[src/rtl/gpmc_bridge_pkg.sv]
// Shared types and constants for the GPMC register-file bridge.
package gpmc_bridge_pkg;

  localparam int GPMC_AD_W = 16;

  // Bit positions of the active-low strobes inside the synchronized strobe vector
  localparam int STB_W    = 6;
  localparam int STB_ADVN = 0;
  localparam int STB_CSN  = 1;
  localparam int STB_WEN  = 2;
  localparam int STB_OEN  = 3;
  localparam int STB_BE0N = 4;
  localparam int STB_BE1N = 5;

  typedef enum logic [2:0] {
    IDLE   = 3'd0,
    ADDR   = 3'd1,
    ACCESS = 3'd2,
    READ   = 3'd3,
    WRITE  = 3'd4
  } gpmc_state_e;

endpackage

[src/rtl/gpmc_sync.sv]
// Multi-stage synchronizer with a synchronous reset value; all bits share one depth
// so that a group of signals stays cycle-aligned after synchronization.
module gpmc_sync #(
  parameter int             W       = 1,
  parameter int             STAGES  = 2,
  parameter logic [W-1:0]   RST_VAL = '0
) (
  input  logic         clk_i,
  input  logic         rst_i,
  input  logic [W-1:0] d_i,
  output logic [W-1:0] q_o
);

  logic [W-1:0] stage_q [STAGES];

  always_ff @(posedge clk_i) begin
    if (rst_i) begin
      for (int i = 0; i < STAGES; i++) stage_q[i] <= RST_VAL;
    end else begin
      stage_q[0] <= d_i;
      for (int i = 1; i < STAGES; i++) stage_q[i] <= stage_q[i-1];
    end
  end

  assign q_o = stage_q[STAGES-1];

endmodule

[src/rtl/gpmc_regfile_bridge.sv]
// GPMC async muxed-bus slave exposing a 16-bit register file. Build with
// GPMC_BRIDGE_BURST_EN defined to auto-increment the address after each access.
module gpmc_regfile_bridge
  import gpmc_bridge_pkg::*;
#(
  parameter int REG_ADDR_W  = 4,
  parameter int SYNC_STAGES = 2   // legal range 2..4
) (
  input  logic                                  CLK_100M,
  input  logic                                  reset,
  input  logic [GPMC_AD_W-1:0]                  gpmc_ad_in,
  output logic [GPMC_AD_W-1:0]                  gpmc_ad_out,
  output logic                                  gpmc_ad_oe,
  input  logic                                  gpmc_advn,
  input  logic                                  gpmc_csn,
  input  logic                                  gpmc_wen,
  input  logic                                  gpmc_oen,
  input  logic                                  gpmc_be0n,
  input  logic                                  gpmc_be1n,
  output logic [GPMC_AD_W*(2**REG_ADDR_W)-1:0]  regs_q,
  output logic                                  wr_strobe,
  output logic [REG_ADDR_W-1:0]                 wr_addr,
  output logic [3:0]                            led,
  output gpmc_state_e                           state_o
);

  localparam int NREGS = 2**REG_ADDR_W;

  logic [STB_W-1:0]     stb_s;
  logic [GPMC_AD_W-1:0] ad_s;
  logic advn_s, csn_s, wen_s, oen_s, be0n_s, be1n_s;

  gpmc_sync #(.W(STB_W), .STAGES(SYNC_STAGES), .RST_VAL({STB_W{1'b1}})) u_sync_stb (
    .clk_i (CLK_100M),
    .rst_i (reset),
    .d_i   ({gpmc_be1n, gpmc_be0n, gpmc_oen, gpmc_wen, gpmc_csn, gpmc_advn}),
    .q_o   (stb_s)
  );

  gpmc_sync #(.W(GPMC_AD_W), .STAGES(SYNC_STAGES), .RST_VAL('0)) u_sync_ad (
    .clk_i (CLK_100M),
    .rst_i (reset),
    .d_i   (gpmc_ad_in),
    .q_o   (ad_s)
  );

  assign advn_s = stb_s[STB_ADVN];
  assign csn_s  = stb_s[STB_CSN];
  assign wen_s  = stb_s[STB_WEN];
  assign oen_s  = stb_s[STB_OEN];
  assign be0n_s = stb_s[STB_BE0N];
  assign be1n_s = stb_s[STB_BE1N];

  gpmc_state_e           state_q;
  logic [REG_ADDR_W-1:0] addr_q;
  logic [REG_ADDR_W-1:0] addr_next;
  logic [GPMC_AD_W-1:0]  reg_file_q [NREGS];
  logic [GPMC_AD_W-1:0]  ad_out_q;
  logic                  oe_q;
  logic                  wr_strobe_q;
  logic [REG_ADDR_W-1:0] wr_addr_q;
  logic                  led_wr_q, led_rd_q, led_alive_q;

`ifdef GPMC_BRIDGE_BURST_EN
  assign addr_next = addr_q + 1'b1;
`else
  assign addr_next = addr_q;
`endif

  always_ff @(posedge CLK_100M) begin
    if (reset) begin
      state_q     <= IDLE;
      addr_q      <= '0;
      ad_out_q    <= '0;
      oe_q        <= 1'b0;
      wr_strobe_q <= 1'b0;
      wr_addr_q   <= '0;
      led_wr_q    <= 1'b0;
      led_rd_q    <= 1'b0;
      led_alive_q <= 1'b0;
      for (int k = 0; k < NREGS; k++) reg_file_q[k] <= '0;
    end else begin
      wr_strobe_q <= 1'b0;
      led_alive_q <= 1'b1;
      // Chip-select release overrides everything, aborting any pending write
      if (csn_s) begin
        state_q <= IDLE;
        oe_q    <= 1'b0;
      end else begin
        case (state_q)
          IDLE: if (!advn_s) begin
            addr_q  <= ad_s[REG_ADDR_W-1:0];
            state_q <= ADDR;
          end
          ADDR: if (!advn_s) addr_q <= ad_s[REG_ADDR_W-1:0];
                else         state_q <= ACCESS;
          ACCESS: if (!oen_s) begin
            ad_out_q <= reg_file_q[addr_q];
            oe_q     <= 1'b1;
            state_q  <= READ;
          end else if (!wen_s) begin
            state_q <= WRITE;
          end
          READ: if (oen_s) begin
            oe_q     <= 1'b0;
            led_rd_q <= ~led_rd_q;
            addr_q   <= addr_next;
            state_q  <= ACCESS;
          end
          WRITE: if (wen_s) begin
            if (!be0n_s) reg_file_q[addr_q][7:0]  <= ad_s[7:0];
            if (!be1n_s) reg_file_q[addr_q][15:8] <= ad_s[15:8];
            wr_strobe_q <= 1'b1;
            wr_addr_q   <= addr_q;
            led_wr_q    <= ~led_wr_q;
            addr_q      <= addr_next;
            state_q     <= ACCESS;
          end
          default: state_q <= IDLE;
        endcase
      end
    end
  end

  // Gate the registered enable so the pad is never driven in the cycle a
  // write strobe or chip-select release arrives.
  assign gpmc_ad_oe  = oe_q & ~csn_s & wen_s;
  assign gpmc_ad_out = ad_out_q;
  assign wr_strobe   = wr_strobe_q;
  assign wr_addr     = wr_addr_q;
  assign led         = {led_alive_q, led_rd_q, led_wr_q, (state_q != IDLE)};
  assign state_o     = state_q;

  for (genvar k = 0; k < NREGS; k++) begin : g_flat
    assign regs_q[GPMC_AD_W*k +: GPMC_AD_W] = reg_file_q[k];
  end

endmodule

[config.mk]
export PLATFORM = asap7
export DESIGN_NAME = gpmc_regfile_bridge
export DESIGN_NICKNAME = d
export VERILOG_FILES = /design/src/rtl/gpmc_bridge_pkg.sv /design/src/rtl/gpmc_sync.sv /design/src/rtl/gpmc_regfile_bridge.sv
export SDC_FILE = /design/constraint.sdc
export NUM_CORES = 1
export LEC_CHECK = 0
export ABC_AREA = 1
export BUFFER_PORTS_ARGS = -buffer_cell BUFx4_ASAP7_75t_R
export CAP_MARGIN = 30
export CELL_PAD_IN_SITES_DETAIL_PLACEMENT = 0
export CELL_PAD_IN_SITES_GLOBAL_PLACEMENT = 1
export CORE_MARGIN = 1
export CORE_UTILIZATION = 44
export CORNER = BC
export CTS_CLUSTER_DIAMETER = 15
export DETAILED_ROUTE_END_ITERATION = 8
export GPL_TIMING_DRIVEN = 0
export PLACE_DENSITY_LB_ADDON = 0.1
export RECOVER_POWER = 25
export SYNTH_ARGS = -nofsm -noshare
export SYNTH_HDL_FRONTEND = slang
export SYNTH_HIERARCHICAL = 1
export SYNTH_MINIMUM_KEEP_SIZE = 0
export SYNTH_SLANG_ARGS = --single-unit
[constraint.sdc]
# times in ps, capacitances in fF
create_clock -name CLK_100M -period 305 [get_ports CLK_100M]
set_input_delay 76.25 -clock CLK_100M [delete_from_list [all_inputs] [get_ports CLK_100M]]
set_output_delay 76.25 -clock CLK_100M [all_outputs]
set_load 5 [all_outputs]
* Word level (Yosys, flattened, before mapping)
Memories as Yosys holds them, arrays and structs flattened. A register that Yosys moved wholly into a read port is not among the register bits. Cells that the tools add are included.
Operators by class: bitwise logic cells 12, mux-type cells 33, reduce and logical (&&, ||, !) cells 13, equal/unequal tests 10
Operators with widths (count):
- 16-bit two-way mux | 3
- 1-bit two-way mux | 18
- 3-bit two-way mux | 6
- 16-bit OR reduction | 1
- 3-bit case mux with 5 select lines | 1
- 3-bit AND reduction | 5
- 6-bit two-way mux | 2
- 2-bit != test, second input constant | 5
- 3-bit by 2-bit equality test with 1-bit output, second input constant | 2
- 1-bit NOT | 6
- 5-bit AND reduction | 1
- 4-bit two-way mux | 1
- 1-bit bitwise OR | 4
- 2-bit OR reduction | 2
- 3-bit by 1-bit equality test with 1-bit output, second input constant | 1
- 3-bit equality test, second input constant | 1
- 3-bit logical NOT | 1
- 3-bit != test, second input constant | 1
- 3-bit nonzero test | 1
- 3-bit OR reduction | 1
- 1-bit bitwise AND | 2
- 2-bit two-way mux | 1
- 1-bit case mux with 2 select lines | 1
- 2-bit nonzero test | 1
Word-level totals: memories 3, output and inout bits 285, RAM bits 300, input bits 24, register bits 16, word-level logic and storage cells 79
Memories:
- reg_file_q | depth 16, bits a word 16, read ports 17, clocked after memory_dff 1, write ports 16, RTL line gpmc_regfile_bridge.sv:57 | logic [GPMC_AD_W-1:0] reg_file_q [NREGS];
- u_sync_ad.stage_q | depth 2, bits a word 16, read ports 2, clocked after memory_dff 0, write ports 2, RTL line gpmc_sync.sv:14 | logic [W-1:0] stage_q [STAGES];
- u_sync_stb.stage_q | depth 2, bits a word 6, read ports 2, clocked after memory_dff 0, write ports 2, RTL line gpmc_sync.sv:14

* Logic depth before layout (Yosys ltp)
Gate-level depths: netlist (run 1). An unclocked memory read counts as a cell.
depth in word-level cells 9, depth in mapped cells 9

* Modules after synthesis
Netlist (run 1), hierarchy kept.
Modules (own cells, without submodules):
- gpmc_regfile_bridge | instances 1, seq. area each 83.981 um2, area each 208.975 um2, cells an instance 1558
- gpmc_sync at u_sync_ad | instances 1, seq. area each 9.331 um2, area each 16.796 um2, cells an instance 116
- gpmc_sync at u_sync_stb | instances 1, seq. area each 3.499 um2, area each 6.444 um2, cells an instance 44

* Worst setup path before layout (run 1)
Ideal clock, no wire load.
kind input to register, start point input reset, end point memory reg_file_q[13][10], arrival time 210.4 ps, cell stages on the path 7, buffers on the path 2, slack 81.8 ps, data required time 292.2 ps, cell sequence BUFx3 NOR2x1 NAND3x2 INVx4 BUFx12f NAND2x2 OAI22x1
RTL lines:
- start, declared | RTL line gpmc_regfile_bridge.sv:10 | input logic reset,
- end, declared | RTL line gpmc_regfile_bridge.sv:57

* Final worst setup path (run 1)
start point register state_q[0], in the netlist state_o[0], end point register ad_out_q[3], in the netlist gpmc_ad_out[3] (read register of reg_file_q)
Between the ends: longest elaborated chain between the ends 2
Ends and longest elaborated chain:
- start, declared | RTL line gpmc_regfile_bridge.sv:54 | gpmc_state_e state_q;
- start signal, assigned | RTL line gpmc_regfile_bridge.sv:72 | state_q <= IDLE;
- start signal, assigned | RTL line gpmc_regfile_bridge.sv:87 | state_q <= IDLE;
- start signal, assigned | RTL line gpmc_regfile_bridge.sv:93 | state_q <= ADDR;
- 3-bit by 2-bit equality test with 1-bit output | RTL line gpmc_regfile_bridge.sv:90 | case (state_q)
- 3-bit AND reduction (no line)
- end, declared | RTL line gpmc_regfile_bridge.sv:58 | logic [GPMC_AD_W-1:0] ad_out_q;
No other way between the ends. A chain may end at the register's enable or synchronous reset.

==> metrics.csv, run 1 <==
stage;metric;value;unit
critical_path;Critical Path, Cell by Cell;INVx1 > NOR2x2 > NAND2x2 > NOR2x1 > INVx1 > BUFx12f > AOI21x1 > AOI21x1;
yosys;simple logic cell fraction of the synthesized area;16.2;%
timing;Hold Vio Cnt, Final;0;
place;I/O Buffers;308;
global_routing;grt ovf;0;
run;Max-Cap Viols;0;
timing;Worst Tran Pin Value;94.6;ps
timing;unrepaired setup endpoints after global routing;no;
floorplanning;die area;624;sq um
cells_and_area;Ant. Diodes;0;
clock_network;setup bufs post-CTS;0;
yosys;Synth top cells by count;INVx1, DFFHQNx1, OAI22x1;
clock_network;H-tree depth;1;
timing;crit share post-route;90.7;%
critical_path;CP required;362;ps
route;antenna-violating nets left;0;
timing;fin crit period;277;ps
critical_path;CP Data Arrival Time;333;ps
timing;fmax;3620;MHz
place;Placed Instances;2194;
yosys;Post-synth ARST share;0;%
global_routing;vias in the first global route;15100;
clock_network;Clock Path Buffers;3;
floorplanning;core area;519;sq um
yosys;Syn. warnings;34;
critical_path;CP Max Fanout;10;
route;vias per std cell;7.46;
timing;TNS Setup;0;ps
yosys;Synthesized Nets;1742;
floorplanning;I/O pin count;309;
clock_network;TritonCTS clock tree;built;
critical_path;Crit. Startpoint;state_o[0]$_SDFFE_PP0P_;
place;DP Worst Slack;26.9;ps
critical_path;slowest library cell on the worst path;INVx1;
worst_hold_path;Worst Hold Class;in -> reg;
cells_and_area;Layout fillers;2895;
global_routing;all-layer global routing usage;12.5;%
route;drc violations;0;
critical_path;Setup Crit Path Kind;reg -> reg;
route;via count;16600;
yosys;Gate Count Post-Synth;1718;
cells_and_area;share of cells above drive strength 1;25.5;%
critical_path;launching point of the worst reg2reg path;state_o[0]$_SDFFE_PP0P_;
timing;Worst Setup Slack, final;28.4;ps
floorplanning;# rows;84;
critical_path;biggest cell delay along the critical path;53;ps
yosys;syn_area_per_cell;0.135;sq um
clock_network;Reg clk slew, reported paths;20;ps
global_routing;largest net degree at the start of global routing;24;
yosys;Cell variety after synth;31;
yosys;compound-gate portion of the synthesized area;30.6;%
outcome;status;complete, no violations;
yosys;most frequent cell after synthesis;INVx1;
critical_path;crit start category;flip-flop;
yosys;FF+latch count, synth;332;
cells_and_area;Total Nets Final;2071;
yosys;post-synth top area share;41.7;%
critical_path;crit path buf inv count;3;
place;Final HPWL DP;5330;um
critical_path;reg2reg setup slack;28;ps
clock_network;cts-stage hold buffer count;0;
power;LEAKAGE;168;nW
yosys;sequential-to-total area share from yosys stat;41.7;%
yosys;XOR/XNOR Fraction of Synth Area;0.0691;%
yosys;Adder-Cell Fraction of Synth Area;0;%
critical_path;top cell family by delay on the critical path;buffers and inverters;
cells_and_area;Layout area overhead;18.2;%
clock_network;CTS resizes;0;
floorplanning;Die X;25.0;um
clock_network;# clock sinks;332;
cells_and_area;non-filler instance count after layout;2227;
worst_hold_path;Hold Crit Start;gpmc_ad_in[1];
clock_network;CTS Buf Count;19;
critical_path;crit end category;flip-flop;
yosys;Area contributors post-synth;DFFHQNx1, OAI22x1, NOR2x1;
route;final wirelength;6600;um
clock_network;Skew-Pair Late Insertion Delay;68;ps
global_routing;global-route wire length before repair;9400;um
yosys;largest family of logic cells by synthesized area;compound AO/OA/AOI/OAI gates;
timing;Final Skew;7.01;ps
route;DR iter-0 viols;190;
timing;final setup vio count;0;
power;maximum vdd drop;5310;uV
yosys;top_reg_cell synth;DFFHQNx1;
timing;Max-slew headroom;70.4;%
power;Pwr Density;11300;mW/mm^2
yosys;synthesized cell area;232;sq um
floorplanning;Die H;25.0;um
route;DR pass1 iterations;4;
clock_network;Root Driver;BUFx8;
timing;Final Max Tran Viols;0;
floorplanning;starting density of the core;44.7;%
route;wire per inst;2.96;um
place;RD Place Congestion;0.600;
yosys;area leader, netlist;DFFHQNx1;
-- registers in the layout, indices dropped and copies added, names as in the netlist --
| name | count |
|---|---|
| led_wr_q | 1 |
| reg_file_q | 256 |
| oe_q | 1 |
| u_sync_ad/stage_q | 32 |
| state_o | 3 |
| u_sync_stb/stage_q | 12 |
| wr_addr | 4 |
| gpmc_ad_out | 16 |
| led_rd_q | 1 |
| led_alive_q | 1 |
| wr_strobe | 1 |
| addr_next | 4 |
-- cell families after synthesis --
family	after synthesis
AOI/OAI and AO/OA	537
xor gates and xnor gates	1
buffers and inverters	485
DFF	332
and+or+nand+nor	363
-- through the flow --
step	area, sq um	utilization (%)	hold slack (ps)	power [mW]
floorplan	232	-	32.6	1.84
global placement	269	51.7	32.9	1.87
detailed placement	269	51.7	32.9	1.87
CTS	276	53.2	19.1	3.11
global route	275	52.9	17.9	3.15
finish	275	52.9	19.9	3.09
-- worst reg2reg max path, stage by stage (launching register included) --
cell      delay (ps)
DFFHQNx1          51
INVx1             34
NOR2x2            19
NAND2x2           17
NOR2x1            35
INVx1             57
BUFx12f           25
AOI21x1           18
AOI21x1            9
-- worst paths after layout --
path / to / cells after the start
min: u_sync_ad/stage_q[0][1]$_SDFF_PP0_ / 3
min reg2reg: u_sync_stb/stage_q[0][6]$_SDFF_PP1_ / 1
max reg2reg: gpmc_ad_out[3]$_SDFFE_PP0P_ / 8
max: gpmc_ad_out[3]$_SDFFE_PP0P_ / 8
-- layout make-up --
cell class	count	area [sq um]	area share (%)
sequential	332	96.8	35.3
clock buffer	31	7.64	2.78
tap	168	4.90	1.78
buffer	106	8.69	3.16
clock inverter	2	0.146	0.0531
multi-input combinational	901	108	39.4
timing repair buffer	308	31.4	11.4
inverter	379	16.8	6.13
-- metal layers --
metal | GRT usage [%] | wire [um]
M7 | 0 | 0
M6 | 0 | 0
M5 | 2.19 | 183
M4 | 2.69 | 514
M3 | 26.5 | 3280
M2 | 29.2 | 2620
-- report_power, final --
| part | internal [mW] | leakage, nW | total, mW | switching (mW) |
|---|---|---|---|---|
| sequential | 1.65 | 54.3 | 1.65 | 0.00526 |
| combinational | 0.0363 | 107 | 0.161 | 0.125 |
| clock | 0.692 | 7.52 | 1.28 | 0.588 |
-- placed cells by master (no fill, tap or decap), types with 3 or more instances in the layout --
cell type	instances
OAI22x1	256
AOI21x1	89
OA211x2	4
INVx1	370
NAND2x1	56
NAND2x2	36
BUFx16f	16
NOR3x1	18
AOI22x1	32
BUFx4	309
OAI21x1	149
BUFx8	3
INVx3	5
INVx2	4
NAND3x1	5
BUFx12f	3
OA21x2	3
AND2x2	4
AOI211x1	3
NOR2x1	218
NOR2x2	22
BUFx12	3
AND3x1	4
BUFx2	87
DFFHQNx1	332
BUFx4f	8
BUFx3	13
(Power assumes the default switching activity.)
==> run 2, diff against run 1 <==
--- a/config.mk
+++ b/config.mk
@@ -7,7 +7,7 @@
 export LEC_CHECK = 0
 export ABC_AREA = 1
 export BUFFER_PORTS_ARGS = -buffer_cell BUFx4_ASAP7_75t_R
-export CAP_MARGIN = 30
+export CAP_MARGIN = 20
 export CELL_PAD_IN_SITES_DETAIL_PLACEMENT = 0
 export CELL_PAD_IN_SITES_GLOBAL_PLACEMENT = 1
 export CORE_MARGIN = 1
@@ -20,6 +20,4 @@
 export RECOVER_POWER = 25
 export SYNTH_ARGS = -nofsm -noshare
 export SYNTH_HDL_FRONTEND = slang
-export SYNTH_HIERARCHICAL = 1
-export SYNTH_MINIMUM_KEEP_SIZE = 0
 export SYNTH_SLANG_ARGS = --single-unit
==> metrics.csv, run 2 <==
stage;metric;value;unit
global_routing;all-layer global routing usage;13.4;%
timing;unrepaired setup endpoints after global routing;no;
critical_path;CP Max Fanout;10;
yosys;top_reg_cell synth;DFFHQNx1;
power;maximum vdd drop;4870;uV
cells_and_area;Layout fillers;2772;
timing;Worst Setup Slack, final;30.5;ps
route;wire per inst;3.24;um
yosys;Cell variety after synth;34;
floorplanning;core area;507;sq um
timing;hold slack;24.3;ps
yosys;Synthesized Nets;1669;
worst_hold_path;Worst Hold Class;in -> reg;
critical_path;top cell family by delay on the critical path;buffers and inverters;
global_routing;global-route wire length before repair;9800;um
route;DR WL M4;698;um
timing;Max-slew headroom;65.4;%
cells_and_area;max reg flops;256;
place;RD Place Congestion;0.611;
timing;TNS Setup;0;ps
yosys;Syn. warnings;1;
place;Final HPWL DP;5570;um
route;DR iter-0 viols;200;
critical_path;slowest library cell on the worst path;DFFHQNx1;
route;antenna-violating nets left;0;
cells_and_area;most common cell after layout, fill and taps aside;DFFHQNx1;
timing;Worst Tran Pin Value;111;ps
critical_path;Setup Crit Path Kind;reg -> out;
route;vias per std cell;7.74;
cells_and_area;Total Nets Final;1996;
timing;crit share post-route;90.0;%
clock_network;Skew-Pair Late Insertion Delay;68;ps
clock_network;Clock Path Buffers;3;
critical_path;Critical Path, Cell by Cell;BUFx2 > NAND2x1 > OR2x2 > BUFx4;
cells_and_area;commonest cells after routing, fill and taps aside;DFFHQNx1, INVx1, BUFx4, OAI22x1, NOR2x1;
global_routing;largest net degree at the start of global routing;26;
floorplanning;Die H;24.7;um
route;drc violations;0;
yosys;sequential-to-total area share from yosys stat;42.8;%
cells_and_area;Ant. Diodes;0;
yosys;Gate Count Post-Synth;1645;
place;Placed Instances;2118;
timing;Final Skew;6.80;ps
yosys;FF+latch count, synth;332;
yosys;most frequent cell after synthesis;DFFHQNx1;
critical_path;CP Data Arrival Time;198;ps
timing;Final Max Tran Viols;0;
yosys;Area contributors post-synth;DFFHQNx1, OAI22x1, NOR2x1;
timing;Hold Vio Cnt, Final;0;
route;via count;16600;
global_routing;vias in the first global route;14900;
timing;fmax;3640;MHz
clock_network;Root Driver;BUFx8;
yosys;area leader, netlist;DFFHQNx1;
cells_and_area;share of cells above drive strength 1;25.8;%
timing;fin crit period;274;ps
place;placed inst area;262;sq um
cells_and_area;Top reg by flops;reg_file_q;
place;I/O Buffers;307;
floorplanning;I/O pin count;309;
cells_and_area;Layout area overhead;18.8;%
clock_network;Reg clk slew, reported paths;14;ps
route;DR pass1 iterations;3;
critical_path;crit end category;output port;
floorplanning;die area;608;sq um
critical_path;biggest cell delay along the critical path;34;ps
place;DP Worst Slack;51.7;ps
route;M3 WL;3310;um
clock_network;cts-stage hold buffer count;0;
critical_path;crit path buf inv count;2;
cells_and_area;non-filler instance count after layout;2149;
cells_and_area;Finished Cell Area;269;sq um
power;LEAKAGE;166;nW
outcome;status;complete, no violations;
yosys;Synth top cells by count;DFFHQNx1, INVx1, OAI22x1;
route;M2 wire length;2750;um
floorplanning;# rows;83;
global_routing;grt ovf;0;
timing;final setup vio count;0;
critical_path;CP required;229;ps
floorplanning;starting density of the core;44.6;%
critical_path;crit start category;flip-flop;
cells_and_area;Core Util, Final;53.0;%
run;Max-Cap Viols;0;
yosys;syn_area_per_cell;0.137;sq um
power;Pwr Density;11400;mW/mm^2
floorplanning;Die X;24.7;um
yosys;post-synth top area share;42.8;%
power;Pwr Total;3.07;mW
clock_network;setup bufs post-CTS;0;
yosys;Post-synth ARST share;0;%
clock_network;CTS resizes;0;
route;final wirelength;6960;um
clock_network;H-tree depth;1;
yosys;synthesized cell area;226;sq um
clock_network;CTS Buf Count;18;
clock_network;TritonCTS clock tree;built;
clock_network;# clock sinks;332;
run 2: changes by cell type after synthesis, sizes merged, moves of 4 or more:
cell and change:
INV -62, NOR2 -22, AND2 +18, OR2 +7, BUF -6, NAND2 -5
OA211 +4
run 2: logic make-up after synthesis:
family | count (synthesis) | share of synthesized area (%)
buf+inv | 417 | 10.0
compound gates | 531 | 31.1
simple gates | 364 | 16.0
xor+xnor | 1 | 0.0710
flops | 332 | 42.8
run 2: path summary, 6_finish.rpt:
check | slack (ps) | startpoint | end | depth (start not counted)
max | 31 | state_o[2]$_SDFFE_PP0P_ | led[0] | 4
max reg2reg | 33 | addr_next[2]$_SDFFE_PP0P_ | reg_file_q[4][12]$_SDFFCE_PN0P_ | 8
min reg2reg | 29 | u_sync_stb.stage_q[0][0]$_SDFF_PP1_ | u_sync_stb.stage_q[0][6]$_SDFF_PP1_ | 1
min | 24 | gpmc_ad_in[15] | u_sync_ad.stage_q[0][15]$_SDFF_PP0_ | 2
run 2: power breakdown:
group | switching (mW) | internal (mW) | total, mW
sequential | 0.00452 | 1.65 | 1.65
combinational | 0.114 | 0.0337 | 0.148
clock | 0.584 | 0.691 | 1.28
total | 0.703 | 2.37 | 3.07
run 2: layout make-up:
cell class	instances	area (sq um)	share of cell area, %
Inverter	317	14.1	5.26
Timing Repair Buffer	307	31.3	11.7
Multi-Input combinational cell	896	106	39.3
Clock inverter	2	0.175	0.0651
Sequential cell	332	96.8	36.0
Tap cell	166	4.84	1.80
Buffer	100	8.14	3.03
Clock buffer	29	7.52	2.80
run 2: layer usage:
metal / vias up / GRT usage (%) / part of all wire, %
M7: - / 0 / 0
M5: 0 / 2.57 / 2.9
M3: 1139 / 27.1 / 48
M6: 0 / 0 / 0
M2: 9251 / 31.7 / 40
M4: 210 / 3.97 / 10
M1: 6037 / - / -
run 2: worst reg2reg max path, delay by kind of cell (launching register included):
kind / cells / stage delay (ps)
DFF: 1 / 36
and+or+nand+nor: 2 / 80
AOI/OAI and AO/OA: 2 / 54
buffers and inverters: 4 / 87
==> run 3, diff against run 2 <==
--- a/config.mk
+++ b/config.mk
@@ -8,15 +8,13 @@
 export ABC_AREA = 1
 export BUFFER_PORTS_ARGS = -buffer_cell BUFx4_ASAP7_75t_R
 export CAP_MARGIN = 20
-export CELL_PAD_IN_SITES_DETAIL_PLACEMENT = 0
-export CELL_PAD_IN_SITES_GLOBAL_PLACEMENT = 1
 export CORE_MARGIN = 1
 export CORE_UTILIZATION = 44
 export CORNER = BC
 export CTS_CLUSTER_DIAMETER = 15
 export DETAILED_ROUTE_END_ITERATION = 8
 export GPL_TIMING_DRIVEN = 0
-export PLACE_DENSITY_LB_ADDON = 0.1
+export PLACE_DENSITY = 0.67
 export RECOVER_POWER = 25
 export SYNTH_ARGS = -nofsm -noshare
 export SYNTH_HDL_FRONTEND = slang
==> metrics.csv, run 3 (same netlist as run 2, synthesis figures left out) <==
stage;metric;value;unit
timing;hold slack;24.2;ps
critical_path;CP Data Arrival Time;198;ps
power;clock share of power;43.0;%
route;M2 wire length;2630;um
power;maximum vdd drop;4930;uV
cells_and_area;share of cells above drive strength 1;26.2;%
floorplanning;I/O pin count;309;
clock_network;CTS Buf Count;19;
timing;Hold Vio Cnt, Final;0;
global_routing;grt ovf;0;
place;RD Place Congestion;0.603;
global_routing;global-route wire length before repair;9630;um
floorplanning;starting density of the core;44.6;%
place;Final HPWL DP;5450;um
timing;Final Skew;7.77;ps
floorplanning;die area;608;sq um
timing;final setup vio count;0;
critical_path;crit end category;output port;
place;I/O Buffers;307;
power;internal power;2.43;mW
critical_path;slowest library cell on the worst path;DFFHQNx1;
critical_path;crit start category;flip-flop;
cells_and_area;most common cell after layout, fill and taps aside;DFFHQNx1;
power;part of the power in registers;52.3;%
route;antenna-violating nets left;0;
clock_network;CTS resizes;0;
cells_and_area;max reg flops;256;
floorplanning;Die H;24.7;um
route;final wirelength;6810;um
critical_path;biggest cell delay along the critical path;34;ps
clock_network;setup bufs post-CTS;0;
run;Max-Cap Viols;0;
timing;fin crit period;274;ps
critical_path;CP Max Fanout;10;
worst_hold_path;Hold Crit Start;gpmc_ad_in[15];
power;combinational share of power;4.7;%
global_routing;largest net degree at the start of global routing;26;
critical_path;CP required;229;ps
worst_hold_path;Worst Hold Class;in -> reg;
floorplanning;core area;507;sq um
route;wire per inst;3.17;um
timing;unrepaired setup endpoints after global routing;no;
power;Pwr Density;11700;mW/mm^2
route;M3 WL;3290;um
timing;Worst Tran Pin Value;107;ps
route;DR pass1 iterations;4;
floorplanning;# rows;83;
timing;Max-slew headroom;66.6;%
clock_network;Clock Path Buffers;3;
cells_and_area;Top reg by flops;reg_file_q;
route;drc violations;0;
cells_and_area;commonest cells after routing, fill and taps aside;DFFHQNx1, INVx1, BUFx4, OAI22x1, NOR2x1;
global_routing;vias in the first global route;14700;
clock_network;Reg clk slew, reported paths;15;ps
route;vias per std cell;7.76;
critical_path;crit path buf inv count;2;
cells_and_area;Layout fillers;2635;
global_routing;all-layer global routing usage;13.1;%
cells_and_area;Layout area overhead;19.4;%
cells_and_area;Ant. Diodes;0;
floorplanning;Die X;24.7;um
route;via count;16700;
critical_path;top cell family by delay on the critical path;buffers and inverters;
cells_and_area;Total Nets Final;1997;
clock_network;H-tree depth;1;
critical_path;Critical Path, Cell by Cell;BUFx2 > NAND2x1 > OR2x2 > BUFx4;
timing;TNS Setup;0;ps
timing;fmax;3650;MHz
clock_network;cts-stage hold buffer count;0;
critical_path;Crit. Startpoint;state_o[2]$_SDFFE_PP0P_;
clock_network;Skew-Pair Late Insertion Delay;69;ps
route;DR iter-0 viols;222;
clock_network;# clock sinks;332;
power;Sw Pwr;727;uW
clock_network;TritonCTS clock tree;built;
critical_path;launching point of the worst reg2reg path;state_o[1]$_SDFFE_PP0P_;
timing;crit share post-route;89.8;%
power;Net Sw Frac;23.0;%
outcome;status;complete, no violations;
clock_network;Root Driver;BUFx8;
power;LEAKAGE;168;nW
critical_path;Setup Crit Path Kind;reg -> out;
timing;Final Max Tran Viols;0;
route;DR WL M4;728;um
## run 3: cell count changes in the layout (fill, tap and decap cells not counted), sizes merged
cell	delta
INV	+5
BUF	-3
## run 3: worst register-to-register path, stage delays in order (launching register included)
cell and delay, ps:
DFFHQNx1 49, INVx1 31, NAND3x1 15, OR3x1 23
BUFx2 25, INVx1 51, BUFx3 33, OAI21x1 21
AOI21x1 12
## run 3: power groups by stage
stage,Combinational [mW],Sequential (mW),Clock (mW)
after floorplan,0.113,1.71,0
after global placement,0.148,1.71,0
after detailed placement,0.148,1.71,0
after CTS,0.148,1.65,1.36
after global routing,0.152,1.65,1.40
final,0.148,1.65,1.36
## run 3: area by class of cell
class	count	area, sq um	area share, %
Multi-Input combinational cell	896	106	39.3
Sequential cell	332	96.8	35.9
Timing Repair Buffer	307	31.3	11.6
Inverter	317	14.1	5.24
Buffer	100	8.28	3.07
Clock buffer	26	7.87	2.92
Tap cell	166	4.84	1.79
Clock inverter	7	0.583	0.216
## run 3: worst paths after layout
check / endpoint / slack [ps] / cells past startpoint
setup / recovery: led[0] / 31 / 4
hold / removal: u_sync_ad.stage_q[0][15]$_SDFF_PP0_ / 24 / 2
setup reg to reg: gpmc_ad_out[7]$_SDFFE_PP0P_ / 33 / 8
hold reg to reg: u_sync_ad.stage_q[0][20]$_SDFF_PP0_ / 29 / 1
## run 3: metrics by stage
stage | cells | utilization [%] | total power, mW | setup slack [ps] | instance area (sq um)
floorplan | 1645 | - | 1.82 | 78.3 | 226
global placement | 2118 | 51.7 | 1.85 | 50.1 | 262
detailed placement | 2118 | 51.7 | 1.86 | 50.4 | 262
CTS | 2151 | 53.4 | 3.16 | 36.1 | 271
global route | 2151 | 53.2 | 3.20 | 23.8 | 270
finish | 2151 | 53.2 | 3.16 | 31.1 | 270
## run 3: per-layer routing
layer,share of wire [%],vias up,track usage (%)
M7,0,-,0
M6,0,0,0
M3,48,1227,26.9
M4,11,190,3.29
M5,2.5,0,2.10
M2,39,9232,31.3
M1,-,6041,-
